File: src/rtl/vga_timing_gen_pkg.sv
// Shared timing constants, position type and small helpers for the
// 640x480@60Hz raster generator and its per-axis counters.
package vga_timing_pkg;

    // Both axes fit in 10 bits (800 columns, 525 lines).
    localparam int POS_W = 10;
    typedef logic [POS_W-1:0] pos_t;

    // Total period of one axis: visible area plus porches and sync.
    function automatic int axis_total(input int display, input int front,
                                      input int sync, input int back);
        return display + front + sync + back;
    endfunction

    // First position inside the sync pulse.
    function automatic int sync_start(input int display, input int front);
        return display + front;
    endfunction

    // Last position inside the sync pulse (inclusive).
    function automatic int sync_end(input int display, input int front,
                                    input int sync);
        return display + front + sync - 1;
    endfunction

    // Drive level of a sync pin given whether the position is inside the pulse.
    function automatic logic sync_level(input logic in_window, input logic active_low);
        return active_low ? ~in_window : in_window;
    endfunction

    // Default 640x480 @ 60 Hz timing (25 MHz pixel clock).
    localparam int H_DISPLAY       = 640;
    localparam int H_FRONT         = 16;
    localparam int H_SYNC          = 96;
    localparam int H_BACK          = 48;
    localparam int V_DISPLAY       = 480;
    localparam int V_FRONT         = 10;
    localparam int V_SYNC          = 2;
    localparam int V_BACK          = 33;
    localparam int SYNC_ACTIVE_LOW = 1;

    // Derived periods and sync windows for the default mode.
    localparam int H_TOTAL  = axis_total(H_DISPLAY, H_FRONT, H_SYNC, H_BACK);
    localparam int V_TOTAL  = axis_total(V_DISPLAY, V_FRONT, V_SYNC, V_BACK);
    localparam int HS_START = sync_start(H_DISPLAY, H_FRONT);
    localparam int HS_END   = sync_end(H_DISPLAY, H_FRONT, H_SYNC);
    localparam int VS_START = sync_start(V_DISPLAY, V_FRONT);
    localparam int VS_END   = sync_end(V_DISPLAY, V_FRONT, V_SYNC);

endpackage

File: src/rtl/vga_timing_gen_if.sv
// Raster timing bundle handed from the timing generator to the
// framebuffer fetch / colour output logic. The generator drives every
// signal (master); consumers only observe (slave). There is no
// handshake: the bundle is a free-running, always-valid broadcast that
// changes once per pixel clock, and consumers never back-pressure it.
interface vga_timing_gen_if;

    logic                  hsync;
    logic                  vsync;
    logic                  display_on;
    vga_timing_pkg::pos_t  hpos;
    vga_timing_pkg::pos_t  vpos;
    logic                  line_end;
    logic                  frame_end;

    modport master (
        output hsync, vsync, display_on, hpos, vpos, line_end, frame_end
    );

    modport slave (
        input  hsync, vsync, display_on, hpos, vpos, line_end, frame_end
    );

endinterface

File: src/rtl/vga_timing_gen_axis.sv
// One raster axis: a wrap counter over DISPLAY+FRONT+SYNC+BACK positions
// with a registered sync output. The visible-area and terminal-count
// decodes are offered from the next-state count so the parent can
// register them in step with the counter.
module vga_axis_counter
    import vga_timing_pkg::*;
#(
    parameter int DISPLAY    = 640,
    parameter int FRONT      = 16,
    parameter int SYNC       = 96,
    parameter int BACK       = 48,
    parameter int ACTIVE_LOW = 1
) (
    input  logic clk,
    input  logic reset,          // asynchronous, active low
    input  logic en_i,           // advance the count on this clock edge
    output pos_t pos_o,          // current position
    output logic sync_o,         // registered sync level for pos_o
    output logic active_next_o,  // next position lies in the visible area
    output logic tc_next_o       // next position is the last of the period
);

    localparam pos_t LAST    = pos_t'(axis_total(DISPLAY, FRONT, SYNC, BACK) - 1);
    localparam pos_t S_START = pos_t'(sync_start(DISPLAY, FRONT));
    localparam pos_t S_END   = pos_t'(sync_end(DISPLAY, FRONT, SYNC));
    localparam pos_t DISP    = pos_t'(DISPLAY);
    localparam logic ACT_LOW = (ACTIVE_LOW != 0);

    pos_t cnt_q;
    pos_t cnt_d;
    logic sync_q;
    logic sync_d;

    // Next position (wrapping at LAST) and the sync level that goes with it.
    always_comb begin
        cnt_d = cnt_q;
        if (en_i) begin
            if (cnt_q == LAST) begin
                cnt_d = '0;
            end else begin
                cnt_d = cnt_q + pos_t'(1);
            end
        end
        sync_d = sync_level((cnt_d >= S_START) && (cnt_d <= S_END), ACT_LOW);
    end

    // Counter and sync register; reset parks at position 0 with sync idle.
    always_ff @(posedge clk or negedge reset) begin
        if (!reset) begin
            cnt_q  <= '0;
            sync_q <= sync_level(1'b0, ACT_LOW);
        end else begin
            cnt_q  <= cnt_d;
            sync_q <= sync_d;
        end
    end

    assign pos_o         = cnt_q;
    assign sync_o        = sync_q;
    assign active_next_o = (cnt_d < DISP);
    assign tc_next_o     = (cnt_d == LAST);

endmodule

File: src/rtl/vga_timing_gen.sv
// Free-running VGA raster timing generator. A horizontal axis counter runs
// every pixel clock; the vertical axis advances on the clock that ends a
// line. Every output is a flop loaded from next-state decodes, so sync,
// display_on and the end pulses always describe the hpos/vpos shown in
// the same cycle.
module vga_timing_gen #(
    parameter int H_DISPLAY       = vga_timing_pkg::H_DISPLAY,
    parameter int H_FRONT         = vga_timing_pkg::H_FRONT,
    parameter int H_SYNC          = vga_timing_pkg::H_SYNC,
    parameter int H_BACK          = vga_timing_pkg::H_BACK,
    parameter int V_DISPLAY       = vga_timing_pkg::V_DISPLAY,
    parameter int V_FRONT         = vga_timing_pkg::V_FRONT,
    parameter int V_SYNC          = vga_timing_pkg::V_SYNC,
    parameter int V_BACK          = vga_timing_pkg::V_BACK,
    parameter int SYNC_ACTIVE_LOW = vga_timing_pkg::SYNC_ACTIVE_LOW
) (
    input  logic              clk,
    input  logic              reset,   // asynchronous, active low
    vga_timing_gen_if.master  vga
);
    import vga_timing_pkg::*;

    pos_t h_pos;
    pos_t v_pos;
    logic h_sync;
    logic v_sync;
    logic h_active_next;
    logic v_active_next;
    logic h_tc_next;
    logic v_tc_next;

    logic line_end_q;
    logic line_end_d;
    logic frame_end_q;
    logic frame_end_d;
    logic display_on_q;
    logic display_on_d;

    vga_axis_counter #(
        .DISPLAY    (H_DISPLAY),
        .FRONT      (H_FRONT),
        .SYNC       (H_SYNC),
        .BACK       (H_BACK),
        .ACTIVE_LOW (SYNC_ACTIVE_LOW)
    ) u_h_axis (
        .clk           (clk),
        .reset         (reset),
        .en_i          (1'b1),
        .pos_o         (h_pos),
        .sync_o        (h_sync),
        .active_next_o (h_active_next),
        .tc_next_o     (h_tc_next)
    );

    // line_end_q is high exactly while hpos sits at its last column, which
    // is the cycle whose closing edge wraps hpos and steps vpos.
    vga_axis_counter #(
        .DISPLAY    (V_DISPLAY),
        .FRONT      (V_FRONT),
        .SYNC       (V_SYNC),
        .BACK       (V_BACK),
        .ACTIVE_LOW (SYNC_ACTIVE_LOW)
    ) u_v_axis (
        .clk           (clk),
        .reset         (reset),
        .en_i          (line_end_q),
        .pos_o         (v_pos),
        .sync_o        (v_sync),
        .active_next_o (v_active_next),
        .tc_next_o     (v_tc_next)
    );

    // Combine the per-axis next-state decodes into the frame-level flags.
    always_comb begin
        line_end_d   = h_tc_next;
        frame_end_d  = h_tc_next && v_tc_next;
        display_on_d = h_active_next && v_active_next;
    end

    // Frame-level flags; reset values match position (0,0).
    always_ff @(posedge clk or negedge reset) begin
        if (!reset) begin
            line_end_q   <= 1'b0;
            frame_end_q  <= 1'b0;
            display_on_q <= 1'b1;
        end else begin
            line_end_q   <= line_end_d;
            frame_end_q  <= frame_end_d;
            display_on_q <= display_on_d;
        end
    end

    assign vga.hsync      = h_sync;
    assign vga.vsync      = v_sync;
    assign vga.display_on = display_on_q;
    assign vga.hpos       = h_pos;
    assign vga.vpos       = v_pos;
    assign vga.line_end   = line_end_q;
    assign vga.frame_end  = frame_end_q;

endmodule

File: src/flat_wrapper.sv
// flat-port wrapper written by rule: the top's interface ports become plain ports
module vga_timing_gen_flat import vga_timing_pkg::*;
#(
    parameter int H_DISPLAY       = vga_timing_pkg::H_DISPLAY,
    parameter int H_FRONT         = vga_timing_pkg::H_FRONT,
    parameter int H_SYNC          = vga_timing_pkg::H_SYNC,
    parameter int H_BACK          = vga_timing_pkg::H_BACK,
    parameter int V_DISPLAY       = vga_timing_pkg::V_DISPLAY,
    parameter int V_FRONT         = vga_timing_pkg::V_FRONT,
    parameter int V_SYNC          = vga_timing_pkg::V_SYNC,
    parameter int V_BACK          = vga_timing_pkg::V_BACK,
    parameter int SYNC_ACTIVE_LOW = vga_timing_pkg::SYNC_ACTIVE_LOW
)
  (clk, reset, vga_hsync, vga_vsync, vga_display_on, vga_hpos, vga_vpos, vga_line_end, vga_frame_end);
  vga_timing_gen_if vga_i ();
  input  logic clk;
  input  logic reset;
  output wire logic [$bits(vga_i.hsync)-1:0] vga_hsync;
  output wire logic [$bits(vga_i.vsync)-1:0] vga_vsync;
  output wire logic [$bits(vga_i.display_on)-1:0] vga_display_on;
  output wire logic [$bits(vga_i.hpos)-1:0] vga_hpos;
  output wire logic [$bits(vga_i.vpos)-1:0] vga_vpos;
  output wire logic [$bits(vga_i.line_end)-1:0] vga_line_end;
  output wire logic [$bits(vga_i.frame_end)-1:0] vga_frame_end;
  assign vga_hsync = vga_i.hsync;
  assign vga_vsync = vga_i.vsync;
  assign vga_display_on = vga_i.display_on;
  assign vga_hpos = vga_i.hpos;
  assign vga_vpos = vga_i.vpos;
  assign vga_line_end = vga_i.line_end;
  assign vga_frame_end = vga_i.frame_end;
  vga_timing_gen #(.H_DISPLAY(H_DISPLAY), .H_FRONT(H_FRONT), .H_SYNC(H_SYNC), .H_BACK(H_BACK), .V_DISPLAY(V_DISPLAY), .V_FRONT(V_FRONT), .V_SYNC(V_SYNC), .V_BACK(V_BACK), .SYNC_ACTIVE_LOW(SYNC_ACTIVE_LOW)) u_core (.clk(clk), .reset(reset), .vga(vga_i));
endmodule
File: config.mk
export PLATFORM = ihp-sg13g2
export DESIGN_NAME = vga_timing_gen_flat
export DESIGN_NICKNAME = d
export VERILOG_FILES = /design/src/rtl/vga_timing_gen_pkg.sv /design/src/rtl/vga_timing_gen_if.sv /design/src/rtl/vga_timing_gen_axis.sv /design/src/rtl/vga_timing_gen.sv /design/src/flat_wrapper.sv
export SDC_FILE = /design/constraint.sdc
export NUM_CORES = 1
export LEC_CHECK = 0
export BUFFER_PORTS_ARGS = -buffer_cell sg13g2_buf_2
export CORE_MARGIN = 30
export CORE_UTILIZATION = 45
export CTS_CLUSTER_SIZE = 4
export DETAILED_ROUTE_END_ITERATION = 12
export PLACE_DENSITY = 0.76
export SYNTH_ARGS = -nofsm -noshare
export SYNTH_HDL_FRONTEND = slang
export SYNTH_SLANG_ARGS = --single-unit
File: constraint.sdc
create_clock -name clk -period 1.75 [get_ports clk]
set_clock_uncertainty 0.1 [all_clocks]
set_input_delay 0.2625 -clock clk [delete_from_list [all_inputs] [get_ports clk]]
set_output_delay 0.2625 -clock clk [all_outputs]
set_load 0.02 [all_outputs]
; ---- After elaboration in Yosys (flattened, before gate mapping)
; Index checks and enable logic that the tools add are counted.
[word_totals]
regBits = 25
latchBits = 0
ram_bits = 0
rom_bits = 0
inputBits = 2
out_inout_bits = 25
memories = 0
[classes]
addsub = 2
n_mul = 0
div = 0
magnitude_cmp = 6
n_eq_ne = 4
shifts = 0
mux = 3
bitwise = 2
reduce_logical = 4
[op_table]
columns = operator, n
row1 = $eq 10x10->1 const B, 4
row2 = $mux 10, 3
row3 = $add 10x1->10 const B, 2
row4 = $ge 10x10->1 const B, 1
row5 = $ge 10x9->1 const B, 1
row6 = $le 10x10->1 const B, 1
row7 = $le 10x9->1 const B, 1
row8 = $lt 10x10->1 const B, 1
row9 = $lt 10x9->1 const B, 1
row10 = $logic_and 1x1->1, 4
row11 = $not 1->1, 2

; ---- Depth between registers and ports, before layout
; Gate-level depths: netlist of run 1.
[logic_depth]
ltp_word = 6
mapped_depth = 6

; ---- Modules after synthesis
; A second synthesis of run 1 with hierarchy kept.
[hier_totals]
cells_unflattened = 127
hier_area_um2 = 2293.4
[by_module_without_submodules]
columns = module, n_inst, cells_each, area_per_inst_um2, seq_area_each_um2
row1 = vga_axis_counter (u_core.u_v_axis), 1, 61, 1066.8, 538.9
row2 = vga_axis_counter (u_core.u_h_axis), 1, 59, 1050.5, 538.9
row3 = vga_timing_gen, 1, 7, 176.0, 147.0

; ---- Worst setup path before layout of run 1
; OpenSTA, ideal clock, no wires.
[synth_path]
path_type = flip-flop to flip-flop
startpoint = register u_core.u_h_axis.cnt_q[1], in the netlist u_core.u_h_axis.pos_o[1]
endpoint = register u_core.u_h_axis.cnt_q[9], in the netlist u_core.u_h_axis.pos_o[9]
arrival_ns = 0.986
setup_slack_ns = 0.539
path_stages_with_launch = 7
path_cell_list = dfrbpq_1 and4_1 and2_1 buf_2 nand4_1 nor2b_1 nor3_2
[synth_via]
elab_chain_cells = 2
word_cells_on_any_way = 3
classes_between = add/sub: 1 / eq/ne: 1 / mux: 1
[synth_lines]
columns = element, line
row1 = "start, declared", vga_timing_gen_axis.sv:29  ; pos_t cnt_q;
row2 = "start signal, assigned", vga_timing_gen_axis.sv:53  ; cnt_q <= cnt_d;
row3 = $add 10x1->10 or $eq 10x10->1 (tied branches), "vga_timing_gen_axis.sv:41, vga_timing_gen_axis.sv:38"
row4 = $mux 10 *, vga_timing_gen_axis.sv:38  ; if (cnt_q == LAST) begin
row5 = net u_core.u_h_axis.cnt_d[9], vga_timing_gen_axis.sv:30  ; pos_t cnt_d;
; Mark *: on every way through the listed nets, which the timed path passes. The rest lies on a longest branch.

; ---- Worst setup path after layout of run 1
; Same ends and word-level chain as after synthesis.

==> results of run 1 <==
-- kinds of logic (layout without fill, tap and decap cells) --
family / after synthesis / after routing / share of synthesized area (%)
compound gates: 11 / 11 / 4.34
buf+inv: 9 / 48 / 2.68
xor+xnor: 15 / 15 / 9.46
simple gates: 67 / 67 / 30.3
flops: 25 / 25 / 53.2
-- power breakdown --
part	internal, W	switching (W)
registers	0.000761	0
clock network	0.000111	0.000120
logic	0.00000161	0.00000717
total	0.000873	0.000128
-- per-stage QoR --
step           power [W]  setup slack [ps]
3_3_place_gp    0.000780               450
3_5_place_dp    0.000780               423
5_1_grt          0.00103               306
2_1_floorplan   0.000772               539
6_report         0.00100               407
4_1_cts          0.00101               402
-- worst max-delay path: cells and delay by family (launching register included) --
family | cells | cell delay, ps
buffers and inverters | 1 | 160
flip-flops | 1 | 260
AND/OR/NAND/NOR | 5 | 700
-- per-layer routing --
metal / GRT usage, % / routed length, um / up-vias
Metal4: 0 / 115 / 0
Metal2: 8.25 / 2050 / 494
Metal3: 5.42 / 1950 / 23
Metal5: 0 / 0 / -
Metal1: - / - / 539
-- area by class of cell --
| type | count | area [um2] | area share (%) |
|---|---|---|---|
| clock buffers | 5 | 72.6 | 2.73 |
| clock inverters | 3 | 16.3 | 0.615 |
| inverters | 6 | 34.5 | 1.30 |
| multi-input cells | 93 | 1010 | 38.2 |
| flip-flops and latches | 25 | 1220 | 46.1 |
| repair buffers | 34 | 294 | 11.1 |
-- cells in the mapped netlist --
cell,instances,share of area (%)
sg13g2_and2_1,4,1.6
sg13g2_xor2_1,3,1.9
sg13g2_nor3_1,5,2.0
sg13g2_or4_1,2,1.3
sg13g2_nor4_1,3,1.4
sg13g2_inv_2,1,0.32
sg13g2_dfrbpq_1,25,53
sg13g2_nor2_2,1,0.47
sg13g2_and4_1,4,2.5
sg13g2_buf_2,3,1.2
sg13g2_or3_2,1,0.63
sg13g2_xnor2_1,12,7.6
sg13g2_or2_1,1,0.39
sg13g2_nand3_1,11,4.3
sg13g2_a21oi_1,7,2.8
sg13g2_nor3_2,1,0.71
sg13g2_inv_1,5,1.2
sg13g2_nand4_1,5,2.4
sg13g2_nand2_1,7,2.2
sg13g2_o21ai_1,4,1.6
sg13g2_nand2b_2,1,0.63
sg13g2_nor4_2,3,2.8
sg13g2_nor2b_1,1,0.39
sg13g2_nand2_2,1,0.47
sg13g2_nand2b_1,6,2.4
sg13g2_and3_1,1,0.55
sg13g2_nor2_1,7,2.2
sg13g2_or2_2,2,0.95
-- path summary, 6_finish.rpt --
kind / to / from / slack (ps) / cells after the start
min: u_core.u_h_axis.pos_o[6] / reset / 220 / 1
max reg2reg: u_core.u_h_axis.pos_o[9] / u_core.u_h_axis.pos_o[1] / 410 / 6
max: u_core.u_h_axis.pos_o[9] / u_core.u_h_axis.pos_o[1] / 410 / 6
min reg2reg: u_core.u_v_axis.pos_o[8] / u_core.u_v_axis.pos_o[8] / 220 / 1
min in group clk: u_core.u_v_axis.pos_o[8] / u_core.u_v_axis.pos_o[8] / 220 / 1
max in group asynchronous: u_core.u_v_axis.pos_o[1] / reset / 900 / 3
-- sequential cells by signal (all words and copies together), names as in the netlist --
| name | flops |
|---|---|
| u_core.u_h_axis.pos_o | 10 |
| u_core.u_h_axis.sync_o | 1 |
| u_core.u_v_axis.pos_o | 10 |
| u_core.u_v_axis.sync_o | 1 |
| u_core.vga.display_on | 1 |
| u_core.vga.frame_end | 1 |
| u_core.vga.line_end | 1 |
==> out/summary.json, run 1 <==
{
  "num-fill-cells": {"value": 274},
  "timing.setup.tns": {"value": 0, "unit": "ps"},
  "routabilityCongestion": {"value": 0.513},
  "yosysSeqAreaShare": {"value": 53.2, "unit": "%"},
  "count_of_mapped_cells_out_of_synthesis": {"value": 127},
  "timing.final.crit_period": {"value": 1340, "unit": "ps"},
  "power.leakage": {"value": 147, "unit": "nW"},
  "count_of_input_and_output_buffers": {"value": 26},
  "drt-vias-per-instance": {"value": 6.36},
  "layout.cells.most_common_list": {"value": "sg13g2_buf_2 (26), sg13g2_dfrbpq_1 (25), sg13g2_xnor2_1 (12), sg13g2_nand3_1 (11)"},
  "global_route.usage.total": {"value": 3.34, "unit": "%"},
  "critical_path.cell_chain": {"value": "and4_1 -> and2_1 -> buf_1 -> nand4_1 -> nor2b_1 -> nor3_2"},
  "fanout_violations": {"value": 0},
  "synth_area_per_cell": {"value": 18.1, "unit": "um2"},
  "drt-initial-drc-count": {"value": 124},
  "maxCapViolCount": {"value": 0},
  "post-cts-setup-buffers": {"value": 0},
  "drc": {"value": 0},
  "unrepaired_setup_endpoints_after_global_routing": {"value": "no"},
  "timing_hold_violations_final": {"value": 0},
  "detailedPlacementHpwl": {"value": 3260, "unit": "um"},
  "layoutNonFillerInstCount": {"value": 166},
  "powerDensity": {"value": 377, "unit": "nW/um2"},
  "grt_max_degree": {"value": 9},
  "layout.core_utilization": {"value": 55.0, "unit": "%"},
  "max-slew-margin-rel": {"value": 91.5, "unit": "%"},
  "setup_viol": {"value": 0},
  "drt_wl_total": {"value": 4110, "unit": "um"},
  "synth-warning-count": {"value": 1},
  "timing.setup.critical_path_class": {"value": "register to register"},
  "num-nets-final": {"value": 167},
  "worst_ep_required_time": {"value": 1720, "unit": "ps"},
  "cts.path.max_buffers": {"value": 2},
  "cts.root.buffer_cell": {"value": "sg13g2_buf_4"},
  "area_growth": {"value": 15.5, "unit": "%"},
  "final_critical_path_share_of_the_clock_period": {"value": 76.7, "unit": "%"},
  "vdd_drop_max": {"value": 5.84, "unit": "mV"},
  "floorplan.initialDensity": {"value": 47.6, "unit": "%"},
  "cpPeakStageDelay": {"value": 260, "unit": "ps"},
  "cts_inserted_buffers": {"value": 5},
  "ant_nets": {"value": 0},
  "drt-wirelength-per-cell": {"value": 24.8, "unit": "um"},
  "clkSinkCount": {"value": 25},
  "synth_cell_types": {"value": 28},
  "detailroute.via_count": {"value": 1056},
  "ctsHoldBuffers": {"value": 0},
  "floorplan.rows": {"value": 18},
  "hold_class": {"value": "input port to asynchronous set/reset pin"},
  "ctsHtreeMaxLevel": {"value": 2},
  "grt_pass1_vias": {"value": 1026},
  "postSynthNetCount": {"value": 129},
  "dp_cells": {"value": 158},
  "timing.critical_path.slowest_stage_cell": {"value": "sg13g2_dfrbpq_1"},
  "antenna_violations_before_repair": {"value": 0},
  "clkTransAtPathRegs": {"value": 40, "unit": "ps"},
  "worst-endpoint-arrival": {"value": 1310, "unit": "ps"},
  "core_area": {"value": 4830, "unit": "um2"},
  "die_x": {"value": 132, "unit": "um"},
  "start_kind": {"value": "register"},
  "dpl-instance-area": {"value": 2570, "unit": "um2"},
  "ratio_of_cells_with_drive_above_1_in_the_final_layout": {"value": 25.3, "unit": "%"},
  "cts_tree": {"value": "built"},
  "maxSlewViolCount": {"value": 0},
  "cell_area_after_synthesis": {"value": 2300, "unit": "um2"},
  "grt_overflow_total": {"value": 0},
  "max_slew.worst_pin.slew": {"value": 213, "unit": "ps"},
  "drt_first_pass_iters": {"value": 4},
  "antenna_cells": {"value": 0},
  "die_height": {"value": 132, "unit": "um"},
  "run_status": {"value": "finished, final reports clean"},
  "tapcell.inserted": {"value": 0},
  "final.hold.worst_slack": {"value": 218, "unit": "ps"},
  "clk_latency": {"value": 190, "unit": "ps"},
  "yosys_register_bits": {"value": 25},
  "fin_area": {"value": 2660, "unit": "um2"},
  "postCtsResizedCells": {"value": 0},
  "floorplan.die_area": {"value": 17300, "unit": "um2"},
  "setup.worst_path.end_class": {"value": "register"},
  "leading_cell_type_in_the_layout_fill_and_taps_excluded": {"value": "sg13g2_buf_2"},
  "ios": {"value": 27},
  "crit_path_max_fanout": {"value": 7},
  "fmax": {"value": 745, "unit": "MHz"},
  "grt_pass1_wl": {"value": 6470, "unit": "um"}
}
Note: power is estimated with default switching activity, not from simulation.
==> run 2: changes to the inputs <==
==> constraint.sdc (replaced) <==
create_clock -name clk -period 1.4 [get_ports clk]
set_clock_uncertainty 0.1 [all_clocks]
set_input_delay 0.21 -clock clk [delete_from_list [all_inputs] [get_ports clk]]
set_output_delay 0.21 -clock clk [all_outputs]
set_load 0.02 [all_outputs]
==> out/summary.json, run 2 (same netlist as run 1, synthesis figures left out) <==
{
  "run_status": {"value": "finished, final reports clean"},
  "critical_path.cell_chain": {"value": "and4_1 -> and2_2 -> buf_1 -> nand3_1 -> nand4_1 -> nand3_1"},
  "timing.final.crit_period": {"value": 1280, "unit": "ps", "change": "-61.4 ps"},
  "drc": {"value": 0, "change": "unchanged"},
  "setup_viol": {"value": 0, "change": "unchanged"},
  "area_growth": {"value": 16.4, "unit": "%"},
  "power.leakage": {"value": 146, "unit": "nW", "change": "-0.45%"},
  "fanout_violations": {"value": 0, "change": "unchanged"},
  "worstRegToRegCells": {"value": 6, "change": "unchanged"},
  "final_critical_path_share_of_the_clock_period": {"value": 91.5, "unit": "%", "change": "+15 points"},
  "ctsHtreeMaxLevel": {"value": 2, "change": "unchanged"},
  "global_route.usage.metal4": {"value": 0, "unit": "%", "change": "unchanged"},
  "routabilityCongestion": {"value": 0.515, "change": "+0.39%"},
  "setup.worst_path.end_class": {"value": "register"},
  "drt-wirelength-per-cell": {"value": 25.4, "unit": "um", "change": "+2.5%"},
  "start_kind": {"value": "register"},
  "layout_setup_ws": {"value": 119, "unit": "ps", "change": "-289 ps"},
  "drt_first_pass_iters": {"value": 4, "change": "unchanged"},
  "grt_pass1_vias": {"value": 1001, "change": "-2.4%"},
  "floorplan.die_area": {"value": 17300, "unit": "um2", "change": "unchanged"},
  "die_height": {"value": 132, "unit": "um", "change": "unchanged"},
  "worst-endpoint-arrival": {"value": 1250, "unit": "ps", "change": "-60 ps"},
  "layoutNonFillerInstCount": {"value": 168, "change": "+1.2%"},
  "powerDensity": {"value": 467, "unit": "nW/um2", "change": "+24%"},
  "ratio_of_cells_with_drive_above_1_in_the_final_layout": {"value": 27.4, "unit": "%", "change": "+2.1 points"},
  "global_route.usage.total": {"value": 3.47, "unit": "%", "change": "+0.13 points"},
  "count_of_input_and_output_buffers": {"value": 26, "change": "unchanged"},
  "hold_class": {"value": "input port to asynchronous set/reset pin"},
  "antenna_violations_before_repair": {"value": 0, "change": "unchanged"},
  "globalRoutemetal3Util": {"value": 5.20, "unit": "%", "change": "-0.22 points"},
  "drt-initial-drc-count": {"value": 145, "change": "+17%"},
  "maxSlewViolCount": {"value": 0, "change": "unchanged"},
  "die_x": {"value": 132, "unit": "um", "change": "unchanged"},
  "place_worst_setup_slack": {"value": 73.8, "unit": "ps", "change": "-349 ps"},
  "vdd_drop_max": {"value": 4.29, "unit": "mV", "change": "-27%"},
  "antenna_cells": {"value": 0, "change": "unchanged"},
  "dp_cells": {"value": 160, "change": "+1.3%"},
  "cts_inserted_buffers": {"value": 5, "change": "unchanged"},
  "final.hold.worst_slack": {"value": 166, "unit": "ps", "change": "-52.0 ps"},
  "clk_latency": {"value": 190, "unit": "ps", "change": "about the same"},
  "worst_path_most_repeated_cell": {"value": "sg13g2_nand3_1"},
  "fmax": {"value": 781, "unit": "MHz", "change": "+4.8%"},
  "detail_route.wirelength.metal2": {"value": 2370, "unit": "um", "change": "+16%"},
  "timing_hold_violations_final": {"value": 0, "change": "unchanged"},
  "maxCapViolCount": {"value": 0, "change": "unchanged"},
  "grt_max_degree": {"value": 9, "change": "unchanged"},
  "unrepaired_setup_endpoints_after_global_routing": {"value": "no"},
  "clkSinkCount": {"value": 25, "change": "unchanged"},
  "ff2ff_setup_slack": {"value": 120, "unit": "ps", "change": "-290 ps"},
  "drt_wl_total": {"value": 4270, "unit": "um", "change": "+3.7%"},
  "num-fill-cells": {"value": 273, "change": "-0.36%"},
  "crit_path_max_fanout": {"value": 7, "change": "unchanged"},
  "detailroute.via_count": {"value": 1028, "change": "-2.7%"},
  "floorplan.initialDensity": {"value": 47.6, "unit": "%", "change": "unchanged"},
  "num-nets-final": {"value": 169, "change": "+1.2%"},
  "ios": {"value": 27, "change": "unchanged"},
  "cts_tree": {"value": "built"},
  "drt-vias-per-instance": {"value": 6.12, "change": "-3.8%"},
  "ctsHoldBuffers": {"value": 0, "change": "unchanged"},
  "worst_ep_required_time": {"value": 1370, "unit": "ps", "change": "-350 ps"},
  "max-slew-margin-rel": {"value": 91.3, "unit": "%", "change": "-0.17 points"},
  "grt_busiest_layer": {"value": "Metal2"},
  "layout.core_utilization": {"value": 55.4, "unit": "%", "change": "+0.45 points"},
  "clkTransAtPathRegs": {"value": 50, "unit": "ps", "change": "about the same"},
  "post-cts-setup-buffers": {"value": 0, "change": "unchanged"},
  "tapcell.inserted": {"value": 0, "change": "unchanged"},
  "grt_pass1_wl": {"value": 6610, "unit": "um", "change": "+2.2%"},
  "timing.critical_path.slowest_stage_cell": {"value": "sg13g2_dfrbpq_1"},
  "core_area": {"value": 4830, "unit": "um2", "change": "unchanged"},
  "max_slew.worst_pin.slew": {"value": 217, "unit": "ps", "change": "+4.19 ps"},
  "ant_nets": {"value": 0, "change": "unchanged"},
  "timing.setup.tns": {"value": 0, "unit": "ps", "change": "unchanged"},
  "routed-wl-metal4": {"value": 74, "unit": "um", "change": "-36%"},
  "detailedPlacementHpwl": {"value": 3330, "unit": "um", "change": "+2.2%"},
  "worst_r2r_startpoint": {"value": "u_core.u_h_axis.pos_o[3]"},
  "r2r-end": {"value": "u_core.vga.display_on"},
  "timing.setup.critical_path_class": {"value": "register to register"},
  "cts.path.max_buffers": {"value": 2, "change": "unchanged"},
  "cpPeakStageDelay": {"value": 240, "unit": "ps", "change": "-20 ps"},
  "metal3_wirelength": {"value": 1820, "unit": "um", "change": "-6.5%"},
  "leading_cell_type_in_the_layout_fill_and_taps_excluded": {"value": "sg13g2_buf_2"},
  "layout.cells.most_common_list": {"value": "sg13g2_buf_2 (26), sg13g2_dfrbpq_1 (22), sg13g2_xnor2_1 (12), sg13g2_nand3_1 (11), sg13g2_buf_1 (10)"},
  "floorplan.rows": {"value": 18, "change": "unchanged"},
  "cts.root.buffer_cell": {"value": "sg13g2_buf_4"},
  "grt_overflow_total": {"value": 0, "change": "unchanged"},
  "global_route.usage.metal2": {"value": 9.11, "unit": "%", "change": "+0.86 points"}
}
[run 2: critical path, delay by kind of cell, from the launching register on]
kind	cells	cell delay, ps
buffers and inverters	1	130
DFF	1	240
and+or+nand+nor	5	680
[run 2: worst max path at each step]
stage / slack, ps / cells after the start / start / end
2_1_floorplan: 190 / 6 / u_core.u_h_axis.pos_o[1] / u_core.u_h_axis.pos_o[9]
3_3_place_gp: 100 / 6 / u_core.u_h_axis.pos_o[0] / u_core.vga.display_on
3_5_place_dp: 70 / 6 / u_core.u_h_axis.pos_o[1] / u_core.vga.display_on
4_1_cts: 40 / 6 / u_core.u_h_axis.pos_o[1] / u_core.vga.display_on
5_1_grt: 10 / 6 / u_core.u_h_axis.pos_o[3] / u_core.vga.display_on
6_report: 120 / 6 / u_core.u_h_axis.pos_o[3] / u_core.vga.display_on
[run 2: final cells by class]
cell class              instances  area, um2  share of cell area, %
clock buffers                   5       72.6                   2.71
clock inverters                 3       16.3                  0.610
inverters                       6       34.5                   1.29
multi-input cells              93       1020                   37.9
flip-flops and latches         25       1230                   45.9
repair buffers                 36        308                   11.5
[run 2: routing by layer]
metal,up-vias,part of all wire (%)
Metal1,546,-
Metal2,462,56
Metal3,20,43
Metal4,0,1.7
Metal5,-,0
[run 2: what timing repair did]
| item | in CTS | in global routing |
|---|---|---|
| endpoints found under the setup margin | 0 | 1 |
| hold endpoints to repair | 0 | 0 |
| gates resized for setup | 0 | 4 |
[run 2: power by group]
part | internal [W] | switching [W]
logic | 0.00000202 | 0.00000940
registers | 0.000953 | 0
clock network | 0.000138 | 0.000147
total | 0.00109 | 0.000157
[run 2: through the flow]
stage | total power, W | area [um2]
floorplan | 0.000964 | 2300
global placement | 0.000975 | 2580
detailed placement | 0.000975 | 2580
CTS | 0.00126 | 2670
global route | 0.00128 | 2680
finish | 0.00125 | 2680
